`src/rtl/timer_arbiter.sv`:
```
// timer_arbiter: round-robin sharing of one one-shot timer window between NREQ requesters.
// Optional macro TIMER_ARBITER_RETRIG_EN adds per-requester window restart via RETRIG.
`default_nettype none

module timer_arbiter #(
    parameter int NREQ = 4,
    parameter int CW   = 8,
    parameter int GAP  = 2
) (
    input  logic                 CLK,
    input  logic                 R,
    input  logic [NREQ-1:0]      REQ,
    input  logic [NREQ*CW-1:0]   LEN,
    input  logic                 ABORT,
    input  logic [NREQ-1:0]      RETRIG,
    output logic [NREQ-1:0]      GNT,
    output logic                 OUT,
    output logic [NREQ-1:0]      DONE,
    output logic                 ABORTED,
    output logic                 BUSY
);

    localparam int             IW       = (NREQ > 1) ? $clog2(NREQ) : 1;
    localparam logic [IW-1:0]  PTR_RST  = IW'(NREQ - 1);
    localparam logic [CW-1:0]  GAP_LOAD = (GAP > 0) ? CW'(GAP - 1) : '0;

    typedef enum logic [1:0] {
        S_IDLE = 2'd0,
        S_RUN  = 2'd1,
        S_GAP  = 2'd2
    } state_t;

    state_t          state_q, state_d;
    logic [CW-1:0]   cnt_q, cnt_d;
    logic [IW-1:0]   ptr_q, ptr_d;
    logic [NREQ-1:0] gnt_q, gnt_d;
    logic            out_q, out_d;
    logic [NREQ-1:0] done_q, done_d;
    logic            aborted_q, aborted_d;
    logic            busy_q, busy_d;

    logic            found;
    logic [IW-1:0]   sel;
    logic [CW-1:0]   len_sel;
    logic            finish;
    int              idx;

    // Rotating priority search starting just after the last granted index
    always_comb begin
        found = 1'b0;
        sel   = '0;
        idx   = 0;
        for (int k = 1; k <= NREQ; k++) begin
            idx = (int'(ptr_q) + k) % NREQ;
            if (!found && REQ[idx[IW-1:0]]) begin
                found = 1'b1;
                sel   = idx[IW-1:0];
            end
        end
    end

    assign len_sel = LEN[sel*CW +: CW];

`ifdef TIMER_ARBITER_RETRIG_EN
    logic [CW-1:0] len_cur;
    logic          retrig_hit;
    assign len_cur    = LEN[ptr_q*CW +: CW];
    assign retrig_hit = |(RETRIG & gnt_q);
`else
    logic unused_retrig;
    assign unused_retrig = ^RETRIG;
`endif

    always_comb begin
        state_d   = state_q;
        cnt_d     = cnt_q;
        ptr_d     = ptr_q;
        gnt_d     = gnt_q;
        out_d     = out_q;
        done_d    = '0;
        aborted_d = 1'b0;
        finish    = 1'b0;

        case (state_q)
            S_IDLE: begin
                if (found) begin
                    state_d    = S_RUN;
                    gnt_d      = '0;
                    gnt_d[sel] = 1'b1;
                    out_d      = 1'b1;
                    cnt_d      = len_sel - CW'(1);
                    ptr_d      = sel;
                end
            end
            S_RUN: begin
                if (ABORT) begin
                    finish    = 1'b1;
                    aborted_d = 1'b1;
                end
`ifdef TIMER_ARBITER_RETRIG_EN
                else if (retrig_hit) begin
                    cnt_d = len_cur - CW'(1);
                end
`endif
                else if (cnt_q == '0) begin
                    finish = 1'b1;
                end else begin
                    cnt_d = cnt_q - CW'(1);
                end
            end
            S_GAP: begin
                // The DONE cycle already counts as the first gap cycle
                if (cnt_q == '0) begin
                    state_d = S_IDLE;
                end else begin
                    cnt_d = cnt_q - CW'(1);
                end
            end
            default: begin
                state_d = S_IDLE;
                cnt_d   = '0;
                gnt_d   = '0;
                out_d   = 1'b0;
            end
        endcase

        if (finish) begin
            gnt_d  = '0;
            out_d  = 1'b0;
            done_d = gnt_q;
            if (GAP > 0) begin
                state_d = S_GAP;
                cnt_d   = GAP_LOAD;
            end else begin
                state_d = S_IDLE;
                cnt_d   = '0;
            end
        end

        busy_d = (state_d != S_IDLE);
    end

    always_ff @(posedge CLK or negedge R) begin
        if (!R) begin
            state_q   <= S_IDLE;
            cnt_q     <= '0;
            ptr_q     <= PTR_RST;
            gnt_q     <= '0;
            out_q     <= 1'b0;
            done_q    <= '0;
            aborted_q <= 1'b0;
            busy_q    <= 1'b0;
        end else begin
            state_q   <= state_d;
            cnt_q     <= cnt_d;
            ptr_q     <= ptr_d;
            gnt_q     <= gnt_d;
            out_q     <= out_d;
            done_q    <= done_d;
            aborted_q <= aborted_d;
            busy_q    <= busy_d;
        end
    end

    assign GNT     = gnt_q;
    assign OUT     = out_q;
    assign DONE    = done_q;
    assign ABORTED = aborted_q;
    assign BUSY    = busy_q;

endmodule

`default_nettype wire
```
`config.mk`:
```
export PLATFORM = ihp-sg13g2
export DESIGN_NAME = timer_arbiter
export DESIGN_NICKNAME = d
export VERILOG_FILES = /design/src/rtl/timer_arbiter.sv
export SDC_FILE = /design/constraint.sdc
export NUM_CORES = 1
export LEC_CHECK = 0
export BUFFER_PORTS_ARGS = -buffer_cell sg13g2_buf_1
export CAP_MARGIN = 20
export CORE_MARGIN = 20
export CORE_UTILIZATION = 35
export DETAILED_ROUTE_END_ITERATION = 8
export PLACE_DENSITY_LB_ADDON = 0.1
export SYNTH_ARGS = -nofsm -noshare
export SYNTH_HDL_FRONTEND = slang
export SYNTH_SLANG_ARGS = --single-unit
```
`constraint.sdc`:
```
create_clock -name CLK -period 1.7 [get_ports CLK]
set_clock_uncertainty 0.1 [all_clocks]
set_input_delay 0.085 -clock CLK [delete_from_list [all_inputs] [get_ports CLK]]
set_output_delay 0.085 -clock CLK [all_outputs]
set_load 0.03 [all_outputs]
```
## Word level (Yosys, flattened, before mapping)

Index checks and enable logic that the tools add are counted.

| storage, ports and cells | value |
|---|---|
| bits in read-only memories | 0 |
| RAM bits | 0 |
| bits in latches | 0 |
| bits in registers | 23 |
| memories | 0 |
| bits of input ports | 43 |
| logic and storage cells | 79 |

| operators by class | value |
|---|---|
| muxes and demuxes | 39 |
| divide/modulo/power cells | 0 |
| shifts and indexed selects | 1 |
| reduce and logical (&&, ||, !) cells | 14 |
| bitwise logic cells | 0 |
| $add $sub $neg | 6 |
| equality and inequality tests | 5 |
| $lt $le $gt $ge | 6 |
| multiply operators | 0 |

Operators with widths:

| cell | count |
|---|---|
| $mux 8 | 4 |
| $shiftx 32x6->8 | 1 |
| $pmux 8 s3 | 1 |
| $mux 1 | 16 |
| $sub 8x1->8 const B | 2 |
| $lt 2x3->1 const B | 5 |
| $mux 2 | 7 |
| $mux 4 | 3 |
| $bmux 1 s2 | 4 |
| $logic_not 8->1 | 1 |
| $pmux 4 s2 | 1 |
| $ne 3x3->1 const B | 2 |
| $pmux 2 s3 | 1 |
| $reduce_and 2->1 | 3 |
| $add 2x1->2 const B | 2 |
| $add 2x2->2 const B | 2 |
| $logic_and 1x1->1 | 4 |
| $logic_not 1->1 | 3 |
| $demux 1 s2 | 1 |
| $eq 2x1->1 const B | 1 |
| $eq 2x2->1 const B | 1 |
| $ge 2x1->1 const B | 1 |
| $logic_not 2->1 | 1 |
| $ne 2x1->1 const B | 1 |
| 3 further kinds | 3 |

## Longest topological paths before layout

Gate-level depths: netlist (run 1).

| depth | value |
|---|---|
| word-level depth | 20 |
| gate-level depth with buffers | 9 |
| depth with buffers taken out | 8 |

## Worst setup path before layout (run 1)

OpenSTA, ideal clock, no wires.

| timing path | value |
|---|---|
| kind | register to register |
| start | reg ptr_q[0] |
| end | reg cnt_q[6] |
| path buffers | 1 |
| clock period less this slack | 1.608 ns |
| slack | 0.092 ns |
| library setup time | 0.125 ns |
| cell stages (with the launch flop) | 10 |
| data arrival time | 1.383 ns |
| data required time | 1.475 ns |
| path through | dfrbpq_1 -> and2_1 -> o21ai_1 -> nand3_1 -> buf_4 -> a221oi_1 -> a221oi_1 -> nor4_2 -> a21o_1 -> nand3_1 |

| on the way | value |
|---|---|
| cells in the longest elaborated chain, start to end | 18 |

Ends and longest elaborated chain:

| what | RTL line | RTL |
|---|---|---|
| start: declaration | 35 | `logic [IW-1:0] ptr_q, ptr_d;` |
| start signal: assignment | 156 | `ptr_q <= ptr_d;` |
| $add 2x1->2 | 54 | `idx = (int'(ptr_q) + k) % NREQ;` |
| $bmux 1 s2 | 55 | `if (!found && REQ[idx[IW-1:0]]) begin` |
| $mux 1 (not written as such) | 55 |  |
| $mux 1 | 55 |  |
| $logic_not 1->1 | 55 |  |
| $logic_and 1x1->1 | 55 |  |
| $mux 1 | 55 |  |
| $logic_not 1->1 | 55 |  |
| [2 not listed] | -- |  |
| $logic_not 1->1 | 55 |  |
| $logic_and 1x1->1 | 55 |  |
| $mux 2 | 55 |  |
| $shiftx 32x6->8 | 62 | `assign len_sel = LEN[sel*CW +: CW];` |
| $sub 8x1->8 | 91 | `cnt_d = len_sel - CW'(1);` |
| $mux 8 | 86 | `if (found) begin` |
| $pmux 8 s3 | 84 | `case (state_q)` |
| $mux 8 | 127 | `if (finish) begin` |
| end signal: assignment | 155 | `cnt_q <= cnt_d;` |
| end: declaration | 34 | `logic [CW-1:0] cnt_q, cnt_d;` |

Parallel ways exist; a longest one is shown, timed or not. The select of a mux whose other input is x is not followed.
A chain may end at the register's enable or synchronous reset.

## Worst setup path after layout (run 1)

| timing path | value |
|---|---|
| start | reg ptr_q[0] |
| end | reg cnt_q[7] |

Same word-level chain as after synthesis.

==> results.cfg, run 1 <==
[hold_path]
hold_path.class = primary input to asynchronous set/reset pin

[clocking]
insertion_delay_ps = 190
path_clk_slew_ps = 40
cts-root-buf = buf_4
htreeDepth = 2
clkSinkCount = 23
cts_tree = built
cts_buffer_depth = 2
cts_buffers = 5

[run]
drv_cap = 0

[setup_path]
cp_slowest_cell = and3_1
crit_buf_inv = 1
slowest_delay_ps = 220
critical_path_arrival_ps = 1650
crit_fanout = 7
required_ps = 1670
worstPathCellList = and2_1, o21ai_1, and3_1, buf_8, mux4_1, mux2_1, nor3_1, a21o_1, nand3_1
crit_path_start_kind = flop
path_class = flop to flop
cp_top_family = simple AND/OR/NAND/NOR gates
worst_setup_path_end_kind = flop

[sta]
finalHoldViolations = 0
fanout_violations = 0
rsz0062_at_grt = yes
fmax_ghz = 0.596
setup_viol = 0
worst_slew_pin_slew_ps = 295
period_minus_slack_ps = 1680
max-slew-margin-rel = 0.882
slew_viol_final = 0
finalCritPeriodShare = 0.987

[finish]
final_nets = 287
area_delta_synth_final_pct = 24.0
drive_gt1_frac = 0.0782
fin_cells = 243
n_antenna_cell = 0
fillers = 464
stdcell_area_um2 = 3250

[grt]
grt_pass1_vias = 1514
grt_pass1_wl_mm = 9.16
overflow = 0
antenna_found_initial = 0
grt_start_max_net_pins = 9
grt.total_usage = 0.0516

[yosys]
yosysSeqAreaShare = 0.430
yosys_warnings = 1
ys_seq_elements = 23
yosys.area_share.simple = 0.262
synth_mux_area_frac = 0.0783
syn_inst = 169
synth_comb_area_leader = simple AND/OR/NAND/NOR gates
synth_compound_area_frac = 0.164
synth_nets = 212
synthXorXnorAreaFrac = 0.0166
synthDistinctLibCells = 31
syn_area_um2 = 2620
syn_area_per_cell_um2 = 15.5

[placement]
place_hpwl_mm = 5.03
dpl_cell_area_um2 = 3130
placedCellCount = 235
globalplace.congestion = 0.567
port_buffers = 49

[pwr]
power_density_nw_per_um2 = 795
cellLeakagePower_nw = 254
p_comb_frac = 0.488
seq_power_share = 0.427
intPower_w = 0.00172
power.switching_w = 0.000865
finalPower_w = 0.00258
p_sw_frac = 0.335
power_frac_clock = 0.085
ir_drop_mv = 6.58

[detailed_routing]
viasPerCell = 5.91
vias = 1436
drc = 0
wire_per_inst_um = 24.3
wl_mm = 5.92
drtIter0Drc = 72
firstDrtPassIters = 4
ant_nets = 0

[die]
ioPinCount = 54
start_util = 0.366
row_count = 22
die_w_um = 126
nWellTaps = 0
die_y_um = 126
die-area_um2 = 16000
coreArea_um2 = 7150

[run_status]
status = finished, final reports clean
-- final timing paths --
path,from,to,slack [ps],cells after the start
hold / removal,R,cnt_q[5]$_DFFE_PN0P_,40,1
max in group asynchronous,R,GNT[0]$_DFFE_PN0P_,970,3
hold reg to reg,GNT[0]$_DFFE_PN0P_,DONE[0]$_DFF_PN0_,190,1
min in group CLK,GNT[0]$_DFFE_PN0P_,DONE[0]$_DFF_PN0_,190,1
setup / recovery,ptr_q[0]$_DFFE_PN1P_,cnt_q[7]$_DFFE_PN0P_,20,9
setup reg to reg,ptr_q[0]$_DFFE_PN1P_,cnt_q[7]$_DFFE_PN0P_,20,9
-- final cells by class --
class	count	area (um2)	share of cell area
clock buffer	5	72.6	0.0224
clock inverter	1	5.44	0.00168
inverter	12	65.3	0.0201
multi-input combinational	128	1370	0.422
sequential	23	1130	0.348
timing repair buffer	74	604	0.186
-- logic make-up after synthesis --
logic type,Yosys count
muxes,9
and+or+nand+nor,77
AOI/OAI and AO/OA,39
DFF,23
buffers and inverters,18
xor gates and xnor gates,3
-- power groups by stage --
stage          clock, W  combinational [W]  sequential, W
6_report       0.000221            0.00126        0.00110
5_1_grt        0.000249            0.00139        0.00112
4_1_cts        0.000231            0.00123        0.00110
3_5_place_dp          0            0.00123        0.00111
3_3_place_gp          0            0.00121        0.00111
2_1_floorplan         0           0.000817        0.00115
-- placed cells by master, fill, tap and decap left out, types with 2 or more instances in the layout --
master     n
dfrbpq_1  22
nor3_1     7
o21ai_1   14
inv_1     13
nor2_1     9
a21o_1     4
buf_1     65
buf_2      5
mux4_1     2
nand3_1    8
buf_4      5
or2_1      2
mux2_1     6
buf_8      3
a21oi_1    9
xnor2_1    2
nand2_1   20
a221oi_1  11
and2_1    15
nor4_1     2
nor2b_1    5
-- metal layers --
metal   global-route usage  vias to the layer above  routed length (um)
Metal1                   -                      770                   -
Metal2               0.124                      643                3100
Metal3              0.0871                       23                2740
Metal4                   0                        0                  67
Metal5                   0                        -                   0
-- sequential cells by signal, summed over array words and instances (netlist names) --
| name | flops |
|---|---|
| BUSY | 1 |
| DONE | 4 |
| OUT | 1 |
| state_q | 2 |
| ptr_q | 2 |
| GNT | 4 |
| ABORTED | 1 |
| cnt_q | 8 |
-- through the flow --
step	utilization	setup TNS (ps)	setup slack, ps	hold WS (ps)
after detailed placement	0.438	0	16.7	144
after CTS	0.451	0	20.8	41.8
after global placement	0.438	0	36.9	149
final	0.454	0	22.2	41.8
after floorplan	-	0	91.7	71.5
after global routing	0.454	-231	-64.2	39.3
-- Yosys cell counts, drive strengths merged --
master,count,area share
o21ai,14,0.049
nand3,8,0.028
or2,2,0.0069
a21o,4,0.019
a22oi,1,0.0041
or3,2,0.010
nand2,21,0.060
mux2,7,0.049
a21oi,9,0.031
nor3,7,0.024
dfrbpq,23,0.43
nor4,3,0.017
and3,1,0.0049
nand2b,2,0.0069
xnor2,2,0.011
nor2,9,0.025
xor2,1,0.0055
nand3b,1,0.0049
buf,6,0.024
inv,12,0.025
and2,15,0.052
or4,1,0.0055
a221oi,11,0.061
nor2b,5,0.017
mux4,2,0.029
-- timing repair --
| action | in CTS | in global routing |
|---|---|---|
| pin swaps | 0 | 8 |
| setup endpoints to repair | 1 | 6 |
| setup buffers | 0 | 1 |
| resized for setup | 1 | 4 |
| hold buffers | 1 | 0 |
| gates cloned | 0 | 0 |
| hold endpoints to repair | 1 | 0 |
Power figures use the tool's default switching activity.
==> inputs of run 2 (changes only) <==
Settings changed: CORE_UTILIZATION 35 to 40.
==> results.cfg, run 2 (synthesis results as in run 1) <==
[run_status]
status = finished, final reports clean

[setup_path]
critical_path_arrival_ps = 1640
crit_path_start_kind = flop
path_class = flop to flop
required_ps = 1670
worst_setup_path_end_kind = flop
crit_fanout = 6

[grt]
grt_pass1_vias = 1523
grt_start_max_net_pins = 9
grt_pass1_wl_mm = 9.76
overflow = 0
grt.total_usage = 0.0602
antenna_found_initial = 0

[sta]
worst_slew_pin_slew_ps = 269
setup_ws_ps = 28.8
fmax_ghz = 0.598
period_minus_slack_ps = 1670
setup_viol = 0
rsz0062_at_grt = yes
fanout_violations = 0
finalHoldViolations = 0
max-slew-margin-rel = 0.893
slew_viol_final = 0
finalCritPeriodShare = 0.983

[finish]
drive_gt1_frac = 0.0952
fin_cells = 252
layout_common_cells = buf_1, dfrbpq_1, nand2_1, and2_1, o21ai_1
n_antenna_cell = 0
layout_commonest_cell = buf_1
area_delta_synth_final_pct = 26.7
largest_reg_flops = 8
fillers = 373
final_nets = 296
top_register = cnt_q

[die]
row_count = 20
start_util = 0.429
die_w_um = 121
die-area_um2 = 14600
die_y_um = 121
coreArea_um2 = 6100
ioPinCount = 54
nWellTaps = 0

[placement]
globalplace.congestion = 0.609
place_ws_ps = -99.7
place_hpwl_mm = 4.96
placedCellCount = 238
port_buffers = 49

[pwr]
p_comb_frac = 0.495
finalPower_w = 0.00263
seq_power_share = 0.420
power_frac_clock = 0.085
ir_drop_mv = 6.93
intPower_w = 0.00175
power_density_nw_per_um2 = 793
cellLeakagePower_nw = 186
p_sw_frac = 0.336
power.switching_w = 0.000884

[clocking]
htreeDepth = 2
cts-root-buf = buf_4
insertion_delay_ps = 190
path_clk_slew_ps = 50
cts_buffers = 5
cts_buffer_depth = 2
cts_tree = built
clkSinkCount = 23

[detailed_routing]
dr_wl_metal3_mm = 2.80
viasPerCell = 5.94
wire_per_inst_um = 23.6
metal2Wirelength_mm = 2.99
firstDrtPassIters = 4
drtIter0Drc = 51
metal4_length_um = 144
ant_nets = 0
vias = 1496
wl_mm = 5.94
drc = 0

[hold_path]
hold_path.class = primary input to asynchronous set/reset pin

[run]
drv_cap = 0
==> run 2: changes by cell type in the layout (fill, tap and decap cells not counted), moves of 2 or more <==
cell and delta:
buf_1 +7, buf_2 +2, nor3_1 -2, nor3_2 +2
==> run 2: layer usage <==
| layer | share of wire | track usage |
|---|---|---|
| Metal2 | 0.50 | 0.150 |
| Metal3 | 0.47 | 0.0963 |
| Metal4 | 0.024 | 0.00132 |
| Metal5 | 0 | 0 |
==> run 2: cell type report <==
cell class,count,area (um2),share of cell area
Multi-Input combinational cell,128,1380,0.417
Sequential cell,23,1130,0.340
Timing Repair Buffer,83,664,0.200
Clock buffer,5,72.6,0.0219
Inverter,12,65.3,0.0197
Clock inverter,1,5.44,0.00164
==> run 2: power groups by stage <==
stage	Combinational, W	Sequential [W]	Clock [W]
floorplan	0.000817	0.00115	0
global placement	0.00117	0.00111	0
detailed placement	0.00119	0.00111	0
CTS	0.00121	0.00111	0.000230
global route	0.00144	0.00113	0.000248
finish	0.00130	0.00111	0.000224
==> run 2: final timing paths <==
| check | depth (start not counted) | slack [ps] | startpoint | endpoint |
|---|---|---|---|---|
| max | 10 | 30 | ptr_q[0]$_DFFE_PN1P_ | cnt_q[5]$_DFFE_PN0P_ |
| min | 1 | 110 | R | ptr_q[0]$_DFFE_PN1P_ |
| max reg2reg | 10 | 30 | ptr_q[0]$_DFFE_PN1P_ | cnt_q[5]$_DFFE_PN0P_ |
| min reg2reg | 1 | 190 | GNT[3]$_DFFE_PN0P_ | DONE[3]$_DFF_PN0_ |
| max in group asynchronous | 2 | 1120 | R | OUT$_DFFE_PN0P_ |
| min in group CLK | 1 | 190 | GNT[3]$_DFFE_PN0P_ | DONE[3]$_DFF_PN0_ |
==> run 2: worst max-delay path, stage by stage (launching register included) <==
cell and delay [ps]:
dfrbpq_2 200, and2_1 90, o21ai_1 170, nand3_1 120
buf_4 120, a221oi_1 150, a221oi_1 90, buf_2 130
or4_1 210, o21ai_1 90, nand3_1 70
==> run 2: repair_timing <==
| item | 4_1_cts | 5_1_grt |
|---|---|---|
| setup buffers | 2 | 5 |
| hold buffers | 1 | 0 |
| hold endpoints to repair | 1 | 0 |
| pin swaps | 4 | 11 |
| resized for setup | 2 | 9 |
| endpoints found under the setup margin | 6 | 8 |
==> run 2: stage by stage <==
step / setup TNS, ps / instance area, um2 / utilization / hold WS (ps)
2_1_floorplan: 0 / 2620 / - / 71.5
3_3_place_gp: 0 / 3120 / 0.512 / 149
3_5_place_dp: -376 / 3120 / 0.512 / 147
4_1_cts: 0 / 3240 / 0.532 / 114
5_1_grt: -357 / 3320 / 0.544 / 138
6_report: 0 / 3320 / 0.544 / 106
==> inputs of run 3 (changes only) <==
Settings changed: MAX_ROUTING_LAYER from default to Metal4.
==> results.cfg, run 3 (synthesis results as in run 1) <==
[finish]
n_antenna_cell = 0
area_delta_synth_final_pct = 26.7
largest_reg_flops = 8
final_util = 0.544
final_nets = 296
layout_common_cells = buf_1, dfrbpq_1, nand2_1, and2_1, o21ai_1
drive_gt1_frac = 0.0952
stdcell_area_um2 = 3320
top_register = cnt_q
layout_commonest_cell = buf_1
fin_cells = 252

[grt]
grt_start_max_net_pins = 9
antenna_found_initial = 0
grt_pass1_wl_mm = 9.74
overflow = 0
grt.total_usage = 0.0838
grt_pass1_vias = 1537

[run]
drv_cap = 0

[pwr]
p_sw_frac = 0.335
p_comb_frac = 0.495
cellLeakagePower_nw = 186
seq_power_share = 0.420
power_frac_clock = 0.085
ir_drop_mv = 6.92
power_density_nw_per_um2 = 793
intPower_w = 0.00175
power.switching_w = 0.000882

[setup_path]
critical_path_arrival_ps = 1640
reg2reg_slack_ps = 20
reg2reg_depth = 10
path_class = flop to flop
required_ps = 1670
crit_fanout = 6
crit_path_start_kind = flop
reg2reg_from = ptr_q[0]$_DFFE_PN1P_
r2r-end = cnt_q[5]$_DFFE_PN0P_
worst_setup_path_end_kind = flop

[detailed_routing]
metal2Wirelength_mm = 3.00
metal4_length_um = 147
ant_nets = 0
wire_per_inst_um = 23.6
viasPerCell = 5.89
drc = 0
vias = 1485
firstDrtPassIters = 4
dr_wl_metal3_mm = 2.82
top_layer_used = Metal4
wl_mm = 5.96
drtIter0Drc = 51

[clocking]
cts_buffers = 5
cts-root-buf = buf_4
cts_tree = built
insertion_delay_ps = 190
htreeDepth = 2
path_clk_slew_ps = 50
cts_buffer_depth = 2
clkSinkCount = 23

[sta]
worst_slew_pin_slew_ps = 269
slew_viol_final = 0
finalHoldViolations = 0
fanout_violations = 0
fin_hold_ws_ps = 106
fmax_ghz = 0.597
period_minus_slack_ps = 1680
setup_ws_ps = 24.7
finalCritPeriodShare = 0.985
rsz0062_at_grt = yes
setup_viol = 0
max-slew-margin-rel = 0.893

[die]
die_y_um = 121
row_count = 20
start_util = 0.429
ioPinCount = 54
coreArea_um2 = 6100
die_w_um = 121
nWellTaps = 0
die-area_um2 = 14600

[placement]
port_buffers = 49
globalplace.congestion = 0.768
place_ws_ps = -99.7
place_hpwl_mm = 4.96
dpl_cell_area_um2 = 3120
placedCellCount = 238

[run_status]
status = finished, final reports clean

[hold_path]
hold_path.class = primary input to asynchronous set/reset pin
==> run 3: cell counts in the layout (fill, tap and decap cells not counted) <==
Identical to the previous run, type by type.
==> run 3: timing repair <==
action	4_1_cts	5_1_grt
endpoints found under the setup margin	6	8
setup buffers	2	5
pin swaps	4	11
endpoints found under the hold margin	1	0
hold buffers	1	0
gates resized for setup	2	9
==> run 3: routing by layer <==
layer   GRT usage  vias up
Metal1          -      788
Metal2      0.150      657
Metal3     0.0963       40
Metal4    0.00132        0
Metal5          -        -
==> run 3: power by group through the flow <==
stage	Sequential [W]	Combinational [W]	Clock [W]
finish	0.00111	0.00130	0.000223
global route	0.00113	0.00143	0.000248
CTS	0.00111	0.00121	0.000230
detailed placement	0.00111	0.00119	0
global placement	0.00111	0.00117	0
floorplan	0.00115	0.000817	0
==> run 3: through the flow <==
step / total power (W) / setup TNS [ps]
3_5_place_dp: 0.00230 / -376
4_1_cts: 0.00254 / 0
3_3_place_gp: 0.00228 / 0
6_report: 0.00263 / 0
2_1_floorplan: 0.00197 / 0
5_1_grt: 0.00281 / -355
==> run 3: how the worst max path moves through the flow <==
stage	from	endpoint	slack [ps]	cells past startpoint
after floorplan	ptr_q[0]$_DFFE_PN1P_	cnt_q[6]$_DFFE_PN0P_	90	9
after global placement	ptr_q[0]$_DFFE_PN1P_	cnt_q[4]$_DFFE_PN0P_	5	9
after detailed placement	ptr_q[0]$_DFFE_PN1P_	cnt_q[4]$_DFFE_PN0P_	-100	9
after CTS	ptr_q[0]$_DFFE_PN1P_	cnt_q[5]$_DFFE_PN0P_	3	10
after global routing	ptr_q[0]$_DFFE_PN1P_	cnt_q[5]$_DFFE_PN0P_	-80	10
final	ptr_q[0]$_DFFE_PN1P_	cnt_q[5]$_DFFE_PN0P_	20	10
==> run 3: area by class of cell <==
cell class | instances | area, um2
Multi-Input combinational cell | 128 | 1380
Clock buffer | 5 | 72.6
Inverter | 12 | 65.3
Sequential cell | 23 | 1130
Clock inverter | 1 | 5.44
Fill cell | 373 | 2780
Timing Repair Buffer | 83 | 664
==> run 3: worst max-delay path, cell delays in order, from the launching register on <==
cell      delay, ps
dfrbpq_2        200
and2_1           90
o21ai_1         170
nand3_1         120
buf_4           120
a221oi_1        160
a221oi_1         90
buf_2           130
or4_1           210
o21ai_1          90
nand3_1          70
